===== config.mk =====
export PLATFORM = ihp-sg13g2
export DESIGN_NAME = systolic_result_writer
export DESIGN_NICKNAME = d
export VERILOG_FILES = /design/src/rtl/systolic_result_writer.sv
export SDC_FILE = /design/constraint.sdc
export NUM_CORES = 1
export LEC_CHECK = 0
export ABC_AREA = 1
export BUFFER_PORTS_ARGS = -buffer_cell sg13g2_buf_4
export CAP_MARGIN = 10
export CORE_MARGIN = 35
export CORE_UTILIZATION = 50
export CTS_CLUSTER_DIAMETER = 100
export DETAILED_ROUTE_END_ITERATION = 10
export HOLD_SLACK_MARGIN = 0.05
export PLACE_DENSITY = 0.78
export SLEW_MARGIN = 0
export SYNTH_ARGS = -nofsm -noshare
export SYNTH_HDL_FRONTEND = slang
export SYNTH_SLANG_ARGS = --single-unit

===== constraint.sdc =====
create_clock -name clk -period 1.02 [get_ports clk]
set_input_delay 0.204 -clock clk [delete_from_list [all_inputs] [get_ports clk]]
set_output_delay 0.204 -clock clk [all_outputs]
set_load 0.005 [all_outputs]

===== src/rtl/systolic_result_writer.sv =====
`default_nettype none
// =============================================================================
// Module   : systolic_result_writer
// Brief    : Drain stage for the 2x2 systolic multiplier. On an accepted start
//            the four PE results are snapshotted and written row-major
//            (c00, c01, c10, c11) into a 4-entry single-port memory through an
//            ena/wea/addra/dina/douta port. Addresses start at BASE_ADDR and
//            wrap modulo 2^ADDR_W.
//            Optional feature macro: SYS_RESULT_READBACK_EN. When defined, a
//            read-back pass re-reads the four words and raises a sticky err
//            flag on any mismatch. When undefined, err is tied low and douta
//            is ignored.
// Revision : 1.0 - initial release
// =============================================================================
module systolic_result_writer #(
    parameter int DATA_W    = 32,
    parameter int ADDR_W    = 2,
    parameter int BASE_ADDR = 0
) (
    input  logic              clk,
    input  logic              rst,
    input  logic              start,
    input  logic [DATA_W-1:0] c00,
    input  logic [DATA_W-1:0] c01,
    input  logic [DATA_W-1:0] c10,
    input  logic [DATA_W-1:0] c11,
    output logic              busy,
    output logic              done,
    output logic              err,
    output logic              ena,
    output logic              wea,
    output logic [ADDR_W-1:0] addra,
    output logic [DATA_W-1:0] dina,
    input  logic [DATA_W-1:0] douta
);

    localparam logic [1:0] S_IDLE  = 2'd0;
    localparam logic [1:0] S_WRITE = 2'd1;
`ifdef SYS_RESULT_READBACK_EN
    localparam logic [1:0] S_READ  = 2'd2;
`endif
    localparam logic [1:0] S_DONE  = 2'd3;

    localparam logic [2:0] C_LAST_WORD = 3'd3;
`ifdef SYS_RESULT_READBACK_EN
    // Index 4 in READ issues no access; it only waits for the last douta.
    localparam logic [2:0] C_READ_DRAIN = 3'd4;
`endif
    localparam logic [ADDR_W-1:0] C_BASE = ADDR_W'(BASE_ADDR);

    logic [1:0]        r_state;
    logic [1:0]        w_state_nxt;
    logic [2:0]        r_idx;
    logic [2:0]        w_idx_nxt;
    logic [DATA_W-1:0] r_snap [4];
    logic [DATA_W-1:0] w_src  [4];
    logic              w_accept;

    logic              w_ena_nxt;
    logic              w_wea_nxt;
    logic              w_busy_nxt;
    logic              w_done_nxt;
    logic [ADDR_W-1:0] w_addra_nxt;
    logic [DATA_W-1:0] w_dina_nxt;

    assign w_accept = (r_state == S_IDLE) && start;

    // Write-data source: live inputs on the accept cycle (snapshot not yet loaded), snapshot afterwards.
    always_comb begin
        w_src[0] = w_accept ? c00 : r_snap[0];
        w_src[1] = w_accept ? c01 : r_snap[1];
        w_src[2] = w_accept ? c10 : r_snap[2];
        w_src[3] = w_accept ? c11 : r_snap[3];
    end

    // Next-state and word-index sequencing.
    always_comb begin
        w_state_nxt = r_state;
        w_idx_nxt   = r_idx;
        case (r_state)
            S_IDLE: begin
                if (start) begin
                    w_state_nxt = S_WRITE;
                    w_idx_nxt   = 3'd0;
                end
            end
            S_WRITE: begin
                if (r_idx == C_LAST_WORD) begin
`ifdef SYS_RESULT_READBACK_EN
                    w_state_nxt = S_READ;
`else
                    w_state_nxt = S_DONE;
`endif
                    w_idx_nxt   = 3'd0;
                end else begin
                    w_idx_nxt = r_idx + 3'd1;
                end
            end
`ifdef SYS_RESULT_READBACK_EN
            S_READ: begin
                if (r_idx == C_READ_DRAIN) begin
                    w_state_nxt = S_DONE;
                    w_idx_nxt   = 3'd0;
                end else begin
                    w_idx_nxt = r_idx + 3'd1;
                end
            end
`endif
            S_DONE: begin
                w_state_nxt = S_IDLE;
                w_idx_nxt   = 3'd0;
            end
            default: begin
                w_state_nxt = S_IDLE;
                w_idx_nxt   = 3'd0;
            end
        endcase
    end

    // Output decode from the upcoming state so every port can be registered.
    always_comb begin
        w_ena_nxt   = 1'b0;
        w_wea_nxt   = 1'b0;
        w_addra_nxt = '0;
        w_dina_nxt  = '0;
        w_busy_nxt  = (w_state_nxt != S_IDLE);
        w_done_nxt  = (w_state_nxt == S_DONE);
        case (w_state_nxt)
            S_WRITE: begin
                w_ena_nxt   = 1'b1;
                w_wea_nxt   = 1'b1;
                w_addra_nxt = C_BASE + ADDR_W'(w_idx_nxt);
                w_dina_nxt  = w_src[w_idx_nxt[1:0]];
            end
`ifdef SYS_RESULT_READBACK_EN
            S_READ: begin
                if (w_idx_nxt != C_READ_DRAIN) begin
                    w_ena_nxt   = 1'b1;
                    w_addra_nxt = C_BASE + ADDR_W'(w_idx_nxt);
                end
            end
`endif
            default: begin
            end
        endcase
    end

    // State and word-index register.
    always_ff @(posedge clk) begin
        if (!rst) begin
            r_state <= S_IDLE;
            r_idx   <= 3'd0;
        end else begin
            r_state <= w_state_nxt;
            r_idx   <= w_idx_nxt;
        end
    end

    // Registered memory-port and status outputs.
    always_ff @(posedge clk) begin
        if (!rst) begin
            ena   <= 1'b0;
            wea   <= 1'b0;
            addra <= '0;
            dina  <= '0;
            busy  <= 1'b0;
            done  <= 1'b0;
        end else begin
            ena   <= w_ena_nxt;
            wea   <= w_wea_nxt;
            addra <= w_addra_nxt;
            dina  <= w_dina_nxt;
            busy  <= w_busy_nxt;
            done  <= w_done_nxt;
        end
    end

    // Result snapshot, captured only when start is accepted.
    always_ff @(posedge clk) begin
        if (!rst) begin
            for (int i = 0; i < 4; i++) begin
                r_snap[i] <= '0;
            end
        end else if (w_accept) begin
            r_snap[0] <= c00;
            r_snap[1] <= c01;
            r_snap[2] <= c10;
            r_snap[3] <= c11;
        end
    end

`ifdef SYS_RESULT_READBACK_EN
    logic       r_cmp_pend;
    logic [1:0] r_cmp_idx;
    logic       r_err;

    // Delay each issued read by one cycle so it lines up with its douta word.
    always_ff @(posedge clk) begin
        if (!rst) begin
            r_cmp_pend <= 1'b0;
            r_cmp_idx  <= 2'd0;
        end else begin
            r_cmp_pend <= (r_state == S_READ) && (r_idx != C_READ_DRAIN);
            r_cmp_idx  <= r_idx[1:0];
        end
    end

    // Sticky mismatch flag; a newly accepted start clears it.
    always_ff @(posedge clk) begin
        if (!rst) begin
            r_err <= 1'b0;
        end else if (w_accept) begin
            r_err <= 1'b0;
        end else if (r_cmp_pend && (douta != r_snap[r_cmp_idx])) begin
            r_err <= 1'b1;
        end
    end

    assign err = r_err;
`else
    logic w_unused_douta;
    assign w_unused_douta = ^douta;
    assign err            = 1'b0;
`endif

endmodule
`default_nettype wire


==> metrics.sh, run 1 <==
RUN_STATUS='finished with violations'
VIOLATED_CHECKS='fanout limit, setup timing'
ROUTABILITY_CONGESTION_ESTIMATE_FROM_GLOBAL_PLACEMENT=0.5161
REG2REG_SETUP_SLACK_NS=-0.34
DRTPASS1ITERATIONS=4
SYN-INSTANCE-COUNT=1152
SYNTH_AREA_SQ_UM=16010
CTS.SINKS=168
CPMAXSTAGEDELAYCELL='sg13g2_dfrbpq_2'
HP-START='c11[16]'
RSZ0062_AT_GRT='yes'
DETAIL_ROUTE.WL_PER_CELL_UM=31.54
CTS-HTREE-LEVELS=5
OVERFLOW=0
LATEST_CLOCK_ARRIVAL_WITHIN_THE_WORST_SKEW_PAIR_NS=0.39
FLOORPLAN.INITIALDENSITY_PCT=51.55
ROWS=46
SYNTHTOLAYOUTAREAGROWTH_PCT=60.68
SYN-MEAN-INSTANCE-AREA_SQ_UM=13.89
FINAL_CRITICAL_PATH_REQUIRED_PERIOD_NS=1.361
GRT_UTIL_METAL4_PCT=0.4282
WORST_PATH_LARGEST_CELL_DELAY_NS=0.20
NUMBER_OF_BUFFERS_CREATED_BY_CTS=49
FINALWORSTSETUPSLACK_NS=-0.3408
GRT_USAGE_PCT=9.340
VDD_IR_DROP_MAX_mV=13.29
CRIT_PATH_CELL_TRACE='nor2_2 > nand2_2 > buf_8 > buf_2 > buf_8 > nand2b_1 > nand2_2 > nand2_2 > nand3_1 > a21oi_1'
GRT_MAX_DEGREE=17
CTS-ROOT-BUF='sg13g2_buf_8'
YS_SEQ_AREA_SHARE_PCT=51.42
GRT.METAL2_USAGE_PCT=23.83
NUM-NETS-FINAL=1928
FINAL_CORE_UTIL_PCT=82.84
DRT_ITER0_MARKERS=1005
YOSYS_REGISTER_BITS=168
P_LEAK_nW=642.3
FF2FF_PATH_DEPTH=10
TOTALPOWERFINAL_mW=20.47
PIN_COUNT=202
DRV_FANOUT=1
WHS_PATH_DEPTH=5
CELLPOWERDENSITY_nW_PER_UM2=796.0
CRITPATHLAUNCHTYPE='register'
DP_HPWL_MM=32.64
SETUP_VIOL_COUNT_FINAL=166
DIE-WIDTH_UM=248.9
SYNTH.YOSYS.WARNINGS=1
ENDPOINT_OF_THE_WORST_HOLD_PATH='r_snap[3][16]'
DRT.ANTENNA.VIOLATING_NETS=0
GRT.BUSIEST_LAYER='Metal2'
TIMING_WORST_SETUP_PATH_TYPE='reg2reg'
SLEW-LIMIT-HEADROOM_PCT=90.92
TIMING.RR.START='r_state[1]'
CTS.REPORTEDPATHS.CLKPINSLEW_NS=0.04
N_ANTENNA_CELL=0
TIMING.FINAL.HOLD_VIOLATIONS=0
POSTROUTEWIRELENGTH_MM=55.86
MAXCAPVIOLATIONS=0
CRITICAL_PATH.ENDPOINT_TYPE='register'
FINALCRITPERIODSHARE_PCT=133.4
CRITICAL_PATH_ARRIVAL_NS=1.61
INSTANCES_NO_FILL=1771
PLACE_INST=1667
DRIVE_GT1_SHARE_PCT=35.63
FP.COREAREA_SQ_UM=31050
REG2REG_TO='dina[8]'
GRT.METAL3_USAGE_PCT=14.13
WORST-SLEW-PIN-TRANSITION_NS=0.2276
PORT_BUFFERS=168
PATH_COMMON_CELL='sg13g2_nand2_2'
CRITICAL_PATH_PEAK_FANOUT=8
CTSLONGESTPATHBUFFERS=3
SYNTH.DISTINCT_CELLS=18
SLEW_VIOL_FINAL=0
DETAIL_ROUTE.VIAS_PER_CELL=5.842
POST-ROUTE-DRC-COUNT=0
NUMBER_OF_GLOBAL_ROUTE_VIAS_BEFORE_REPAIR=9127
NUM_TAP_CELLS=0
TRITONCTS='built'
DIE_AREA_SQ_UM=61960
CRIT_REQUIRED_NS=1.27
GRT_FIRST_PASS_WIRELENGTH_MM=65.82
GRT_ANTENNA_BEFORE_REPAIR=0
WORST_CLOCK_SKEW_NS=0.01626
DIE_HEIGHT_UM=248.9
CLOCK.FMAX_GHz=0.7348
MIN-DELAY-PATH-CLASS='in2reg'
VIAS=10350
metal layers:
| layer | wire length [um] | share of wire [%] | up-vias |
|---|---|---|---|
| Metal5 | 5 | 0.0090 | - |
| Metal1 | - | - | 4737 |
| Metal2 | 27740 | 50 | 4877 |
| Metal4 | 6180 | 11 | 4 |
| Metal3 | 21930 | 39 | 728 |
power by group:
group | total (mW) | internal, mW | switching (mW)
Combinational | 3.75 | 1.83 | 1.92
Sequential | 9.67 | 9.56 | 0.111
Clock | 7.05 | 4.68 | 2.37
Total | 20.5 | 16.1 | 4.40
cell usage in the layout, fill, tap and decap left out, drive strengths merged:
master,instances
a21oi,33
and3,1
buf,528
dfrbpq,168
dlygate4sd3,1
inv,145
nand2,297
nand2b,96
nand3,162
nand3b,32
nor2,135
o21ai,3
or3,1
tiehi,168
tielo,1
worst max path at each step:
stage,startpoint,endpoint,slack [ns]
finish,r_state[1],dina[8],-0.34
global route,r_state[1],dina[23],-0.43
CTS,r_state[1],dina[25],-0.22
detailed placement,busy,dina[25],-0.24
global placement,busy,dina[8],-0.20
floorplan,start,dina[21],0.03
registers in the layout (all words and copies together), names as in the netlist:
register  flops
addra         2
busy          1
dina         32
r_idx         3
r_snap      128
r_state       1
wea           1
final cells by class:
type	instances	area (sq um)
tie	169	1227
timing repair buffer	480	6789
sequential	168	8234
inverter	137	753.0
clock inverter	8	43.55
fill	908	5329
multi-input combinational	760	7169
clock buffer	49	1504
cells in the mapped netlist:
cell type        count  share of area (%)
sg13g2_a21oi_1      33                1.9
sg13g2_and3_1        1              0.079
sg13g2_buf_1        31                1.4
sg13g2_buf_2        43                2.4
sg13g2_buf_4        11                1.0
sg13g2_dfrbpq_1    168                 51
sg13g2_inv_1       137                4.7
sg13g2_nand2_1     296                 13
sg13g2_nand2_2       1              0.068
sg13g2_nand2b_1     96                5.4
sg13g2_nand3_1     162                9.2
sg13g2_nand3b_1     32                2.5
sg13g2_nor2_1      134                6.1
sg13g2_nor2_2        1              0.068
sg13g2_o21ai_1       3               0.17
sg13g2_or3_1         1              0.079
sg13g2_tiehi         1              0.045
sg13g2_tielo         1              0.045
stage by stage:
step,setup TNS [ns],area (sq um),hold WS (ns),setup slack (ns)
CTS,-8.603,24340,0.1052,-0.2231
floorplan,0,17220,0.2633,0.03220
finish,-22.05,25720,0.1321,-0.3408
detailed placement,-10.52,21490,0.2792,-0.2376
global route,-35.62,25720,0.1151,-0.4300
global placement,-8.031,21490,0.2739,-0.2039
what timing repair did:
item / 4_1_cts / 5_1_grt
endpoints found under the setup margin: 124 / 164
gates cloned: 0 / 0
setup buffers: 22 / 67
hold buffers: 1 / 0
pin swaps: 62 / 102
gates resized for setup: 185 / 250
endpoints found under the hold margin: 2 / 0
critical path, delay by kind of cell, from the launching register on:
family                 cells  cell delay (ns)
AOI/OAI and AO/OA          1             0.12
DFF                        1             0.20
and+or+nand+nor            6             0.61
buffers and inverters      3             0.29
logic make-up after synthesis:
kind of cell / synth area share, %
compound gates: 2.040
other cells: 0.09068
buf+inv: 9.499
simple gates: 36.95
flops: 51.42
Note: power is estimated with default switching activity, not from simulation.
==> run 2: changes to the inputs <==
--- a/config.mk
+++ b/config.mk
@@ -9,11 +9,11 @@
 export BUFFER_PORTS_ARGS = -buffer_cell sg13g2_buf_4
 export CAP_MARGIN = 10
 export CORE_MARGIN = 35
-export CORE_UTILIZATION = 50
+export CORE_UTILIZATION = 56
 export CTS_CLUSTER_DIAMETER = 100
 export DETAILED_ROUTE_END_ITERATION = 10
 export HOLD_SLACK_MARGIN = 0.05
-export PLACE_DENSITY = 0.78
+export PLACE_DENSITY = 0.83
 export SLEW_MARGIN = 0
 export SYNTH_ARGS = -nofsm -noshare
 export SYNTH_HDL_FRONTEND = slang
==> constraint.sdc (replaced) <==
create_clock -name clk -period 1.35 [get_ports clk]
set_input_delay 0.27 -clock clk [delete_from_list [all_inputs] [get_ports clk]]
set_output_delay 0.27 -clock clk [all_outputs]
set_load 0.005 [all_outputs]
==> metrics.sh, run 2 (same netlist as run 1, synthesis figures left out) <==
FINAL_CRITICAL_PATH_REQUIRED_PERIOD_NS=1.295
DRT.ANTENNA.VIOLATING_NETS=0
DIE_AREA_SQ_UM=57150
FIN_AREA_SQ_UM=22220
PATH_COMMON_CELL='sg13g2_nand2_1'
GRT_USAGE_PCT=9.023
DRTPASS1ITERATIONS=5
PWR-SHARE-COMB_PCT=12.8
NETSWITCHINGPOWER_mW=2.669
DRIVE_GT1_SHARE_PCT=17.33
LARGEST_REGISTER_FF_COUNT=128
GRT_ANTENNA_BEFORE_REPAIR=0
CPMAXSTAGEDELAYCELL='sg13g2_dfrbpq_2'
WHS_PATH_DEPTH=2
TRITONCTS='built'
SETUP_VIOL_COUNT_FINAL=0
SHARE_SEQ_OF_TOTAL_POWER_PCT=51.1
ROWS=43
POWER.SWITCHING_FRACTION_PCT=18.71
INTERNAL_POWER_mW=11.60
FINALCRITPERIODSHARE_PCT=95.96
LATEST_CLOCK_ARRIVAL_WITHIN_THE_WORST_SKEW_PAIR_NS=0.37
CTS-HTREE-LEVELS=5
NUM-NETS-FINAL=1807
DIE_HEIGHT_UM=239.1
N_ANTENNA_CELL=0
PLACE_AREA_SQ_UM=20540
GRT_MAX_DEGREE=17
FF2FF_PATH_DEPTH=11
NUMBER_OF_GLOBAL_ROUTE_VIAS_BEFORE_REPAIR=8600
CRIT_PATH_CELL_TRACE='nor2_2 > buf_8 > nand2_2 > buf_4 > buf_1 > buf_2 > nand2b_1 > nand2_1 > nand2_1 > nand3_1 > a21oi_1'
DP_HPWL_MM=31.46
VIAS=8370
CTSHOLDBUFFERS=0
POSTROUTEWIRELENGTH_MM=39.34
WORST_PATH_LARGEST_CELL_DELAY_NS=0.20
PORT_BUFFERS=168
OVERFLOW=0
MOSTFREQUENTLAYOUTCELL='sg13g2_nand2_1'
SYNTHTOLAYOUTAREAGROWTH_PCT=38.80
SLEW_VIOL_FINAL=0
TIMING.FINAL.HOLD_VIOLATIONS=0
TOTALPOWERFINAL_mW=14.27
MIN-DELAY-PATH-CLASS='in2reg'
DIE-WIDTH_UM=239.1
CRITPATHLAUNCHTYPE='register'
SLEW-LIMIT-HEADROOM_PCT=92.47
VIOLATED_CHECKS='fanout limit'
POST-ROUTE-DRC-COUNT=0
VDD_IR_DROP_MAX_mV=11.61
NUMBER_OF_BUFFERS_CREATED_BY_CTS=49
DETAIL_ROUTE.VIAS_PER_CELL=5.073
CTS-ROOT-BUF='sg13g2_buf_8'
TIMING_WORST_SETUP_PATH_TYPE='reg2reg'
SHARE_CLK_OF_TOTAL_POWER_PCT=36.0
CTS.SINKS=168
CRITICAL_PATH_ARRIVAL_NS=1.54
CLOCK.FMAX_GHz=0.7719
CRITICAL_PATH_PEAK_FANOUT=6
CTS.REPORTEDPATHS.CLKPINSLEW_NS=0.03
LARGESTREGISTERS='r_snap (128), dina (32), r_idx (3)'
DRT_ITER0_MARKERS=500
TOP_REGISTER='r_snap'
WORST-SLEW-PIN-TRANSITION_NS=0.1888
DRV_FANOUT=1
FLOORPLAN.INITIALDENSITY_PCT=58.28
CRIT_REQUIRED_NS=1.59
MAXCAPVIOLATIONS=0
CTSLONGESTPATHBUFFERS=3
NUM_TAP_CELLS=0
PIN_COUNT=202
CRITICAL_PATH.ENDPOINT_TYPE='register'
P_LEAK_nW=496.1
RUN_STATUS='finished with violations'
FP.COREAREA_SQ_UM=27460
CELLPOWERDENSITY_nW_PER_UM2=642.1
FINAL_CELL_MIX='sg13g2_nand2_1, sg13g2_buf_4, sg13g2_tiehi'
DETAIL_ROUTE.WL_PER_CELL_UM=23.84
GRT_FIRST_PASS_WIRELENGTH_MM=59.14
ROUTABILITY_CONGESTION_ESTIMATE_FROM_GLOBAL_PLACEMENT=0.5461
WORST_CLOCK_SKEW_NS=0.006222
-- run 2: cell types whose count changed in the layout (fill, tap and decap cells not counted), moves of 2 or more --
cell / change
sg13g2_a21oi_1: +18
sg13g2_nand2_1: +158
sg13g2_nand2_2: -158
sg13g2_buf_4: +6
sg13g2_inv_1: +2
sg13g2_buf_1: -15
sg13g2_nor2_2: -60
sg13g2_a21oi_2: -18
sg13g2_buf_8: -42
sg13g2_nor2_1: +60
sg13g2_buf_2: -43
sg13g2_buf_16: -26
-- run 2: stage by stage --
step | util [%] | setup WS (ns) | instances | hold slack, ns | TNS, ns
floorplan | - | 0.2962 | 1319 | 0.2633 | 0
global placement | 74.79 | 0.03787 | 1591 | 0.2741 | 0
detailed placement | 74.79 | -0.02566 | 1591 | 0.2952 | -0.03862
CTS | 80.51 | -0.0002677 | 1648 | 0.06393 | -0.0002677
global route | 80.90 | -0.0009456 | 1650 | 0.05139 | -0.0009456
finish | 80.90 | 0.05451 | 1650 | 0.08188 | 0
-- run 2: cell type report --
class | instances | area [sq um]
Sequential cell | 168 | 8232
Fill cell | 1147 | 5245
Inverter | 137 | 745.7
Clock buffer | 49 | 1504
Clock inverter | 8 | 43.55
Timing Repair Buffer | 359 | 4191
Multi-Input combinational cell | 760 | 6274
Tie cell | 169 | 1227
-- run 2: power by group through the flow --
stage	Combinational, mW	Sequential [mW]	Clock (mW)
after floorplan	0.980	7.32	0
after global placement	1.69	7.33	0
after detailed placement	1.75	7.34	0
after CTS	1.79	7.29	5.17
after global routing	2.04	7.31	5.39
final	1.83	7.29	5.14
-- run 2: worst max-delay path: cells and delay by family (launching register included) --
family                 cells  cell delay (ns)
AOI/OAI and AO/OA          1             0.10
buffers and inverters      4             0.41
DFF                        1             0.20
and+or+nand+nor            6             0.44
-- run 2: routing by layer --
metal	up-vias	track usage [%]	wire length, um
Metal2	3617	22.54	20670
Metal4	3	0.4167	1760
Metal5	-	0	18
Metal3	260	14.00	16890
Metal1	4490	-	-
-- run 2: worst paths after layout --
| path | startpoint | to | slack [ns] |
|---|---|---|---|
| setup / recovery | busy | dina[2] | 0.05 |
| hold / removal | rst | r_idx[2] | 0.08 |
| setup reg to reg | busy | dina[2] | 0.05 |
| hold reg to reg | r_idx[2] | r_idx[2] | 0.31 |
-- run 2: repair_timing --
item                                    CTS  global route
endpoints found under the setup margin    8            33
gates resized for setup                   7            16
setup buffers                             0             2
cloned                                    0             0
pin swaps                                 1             9
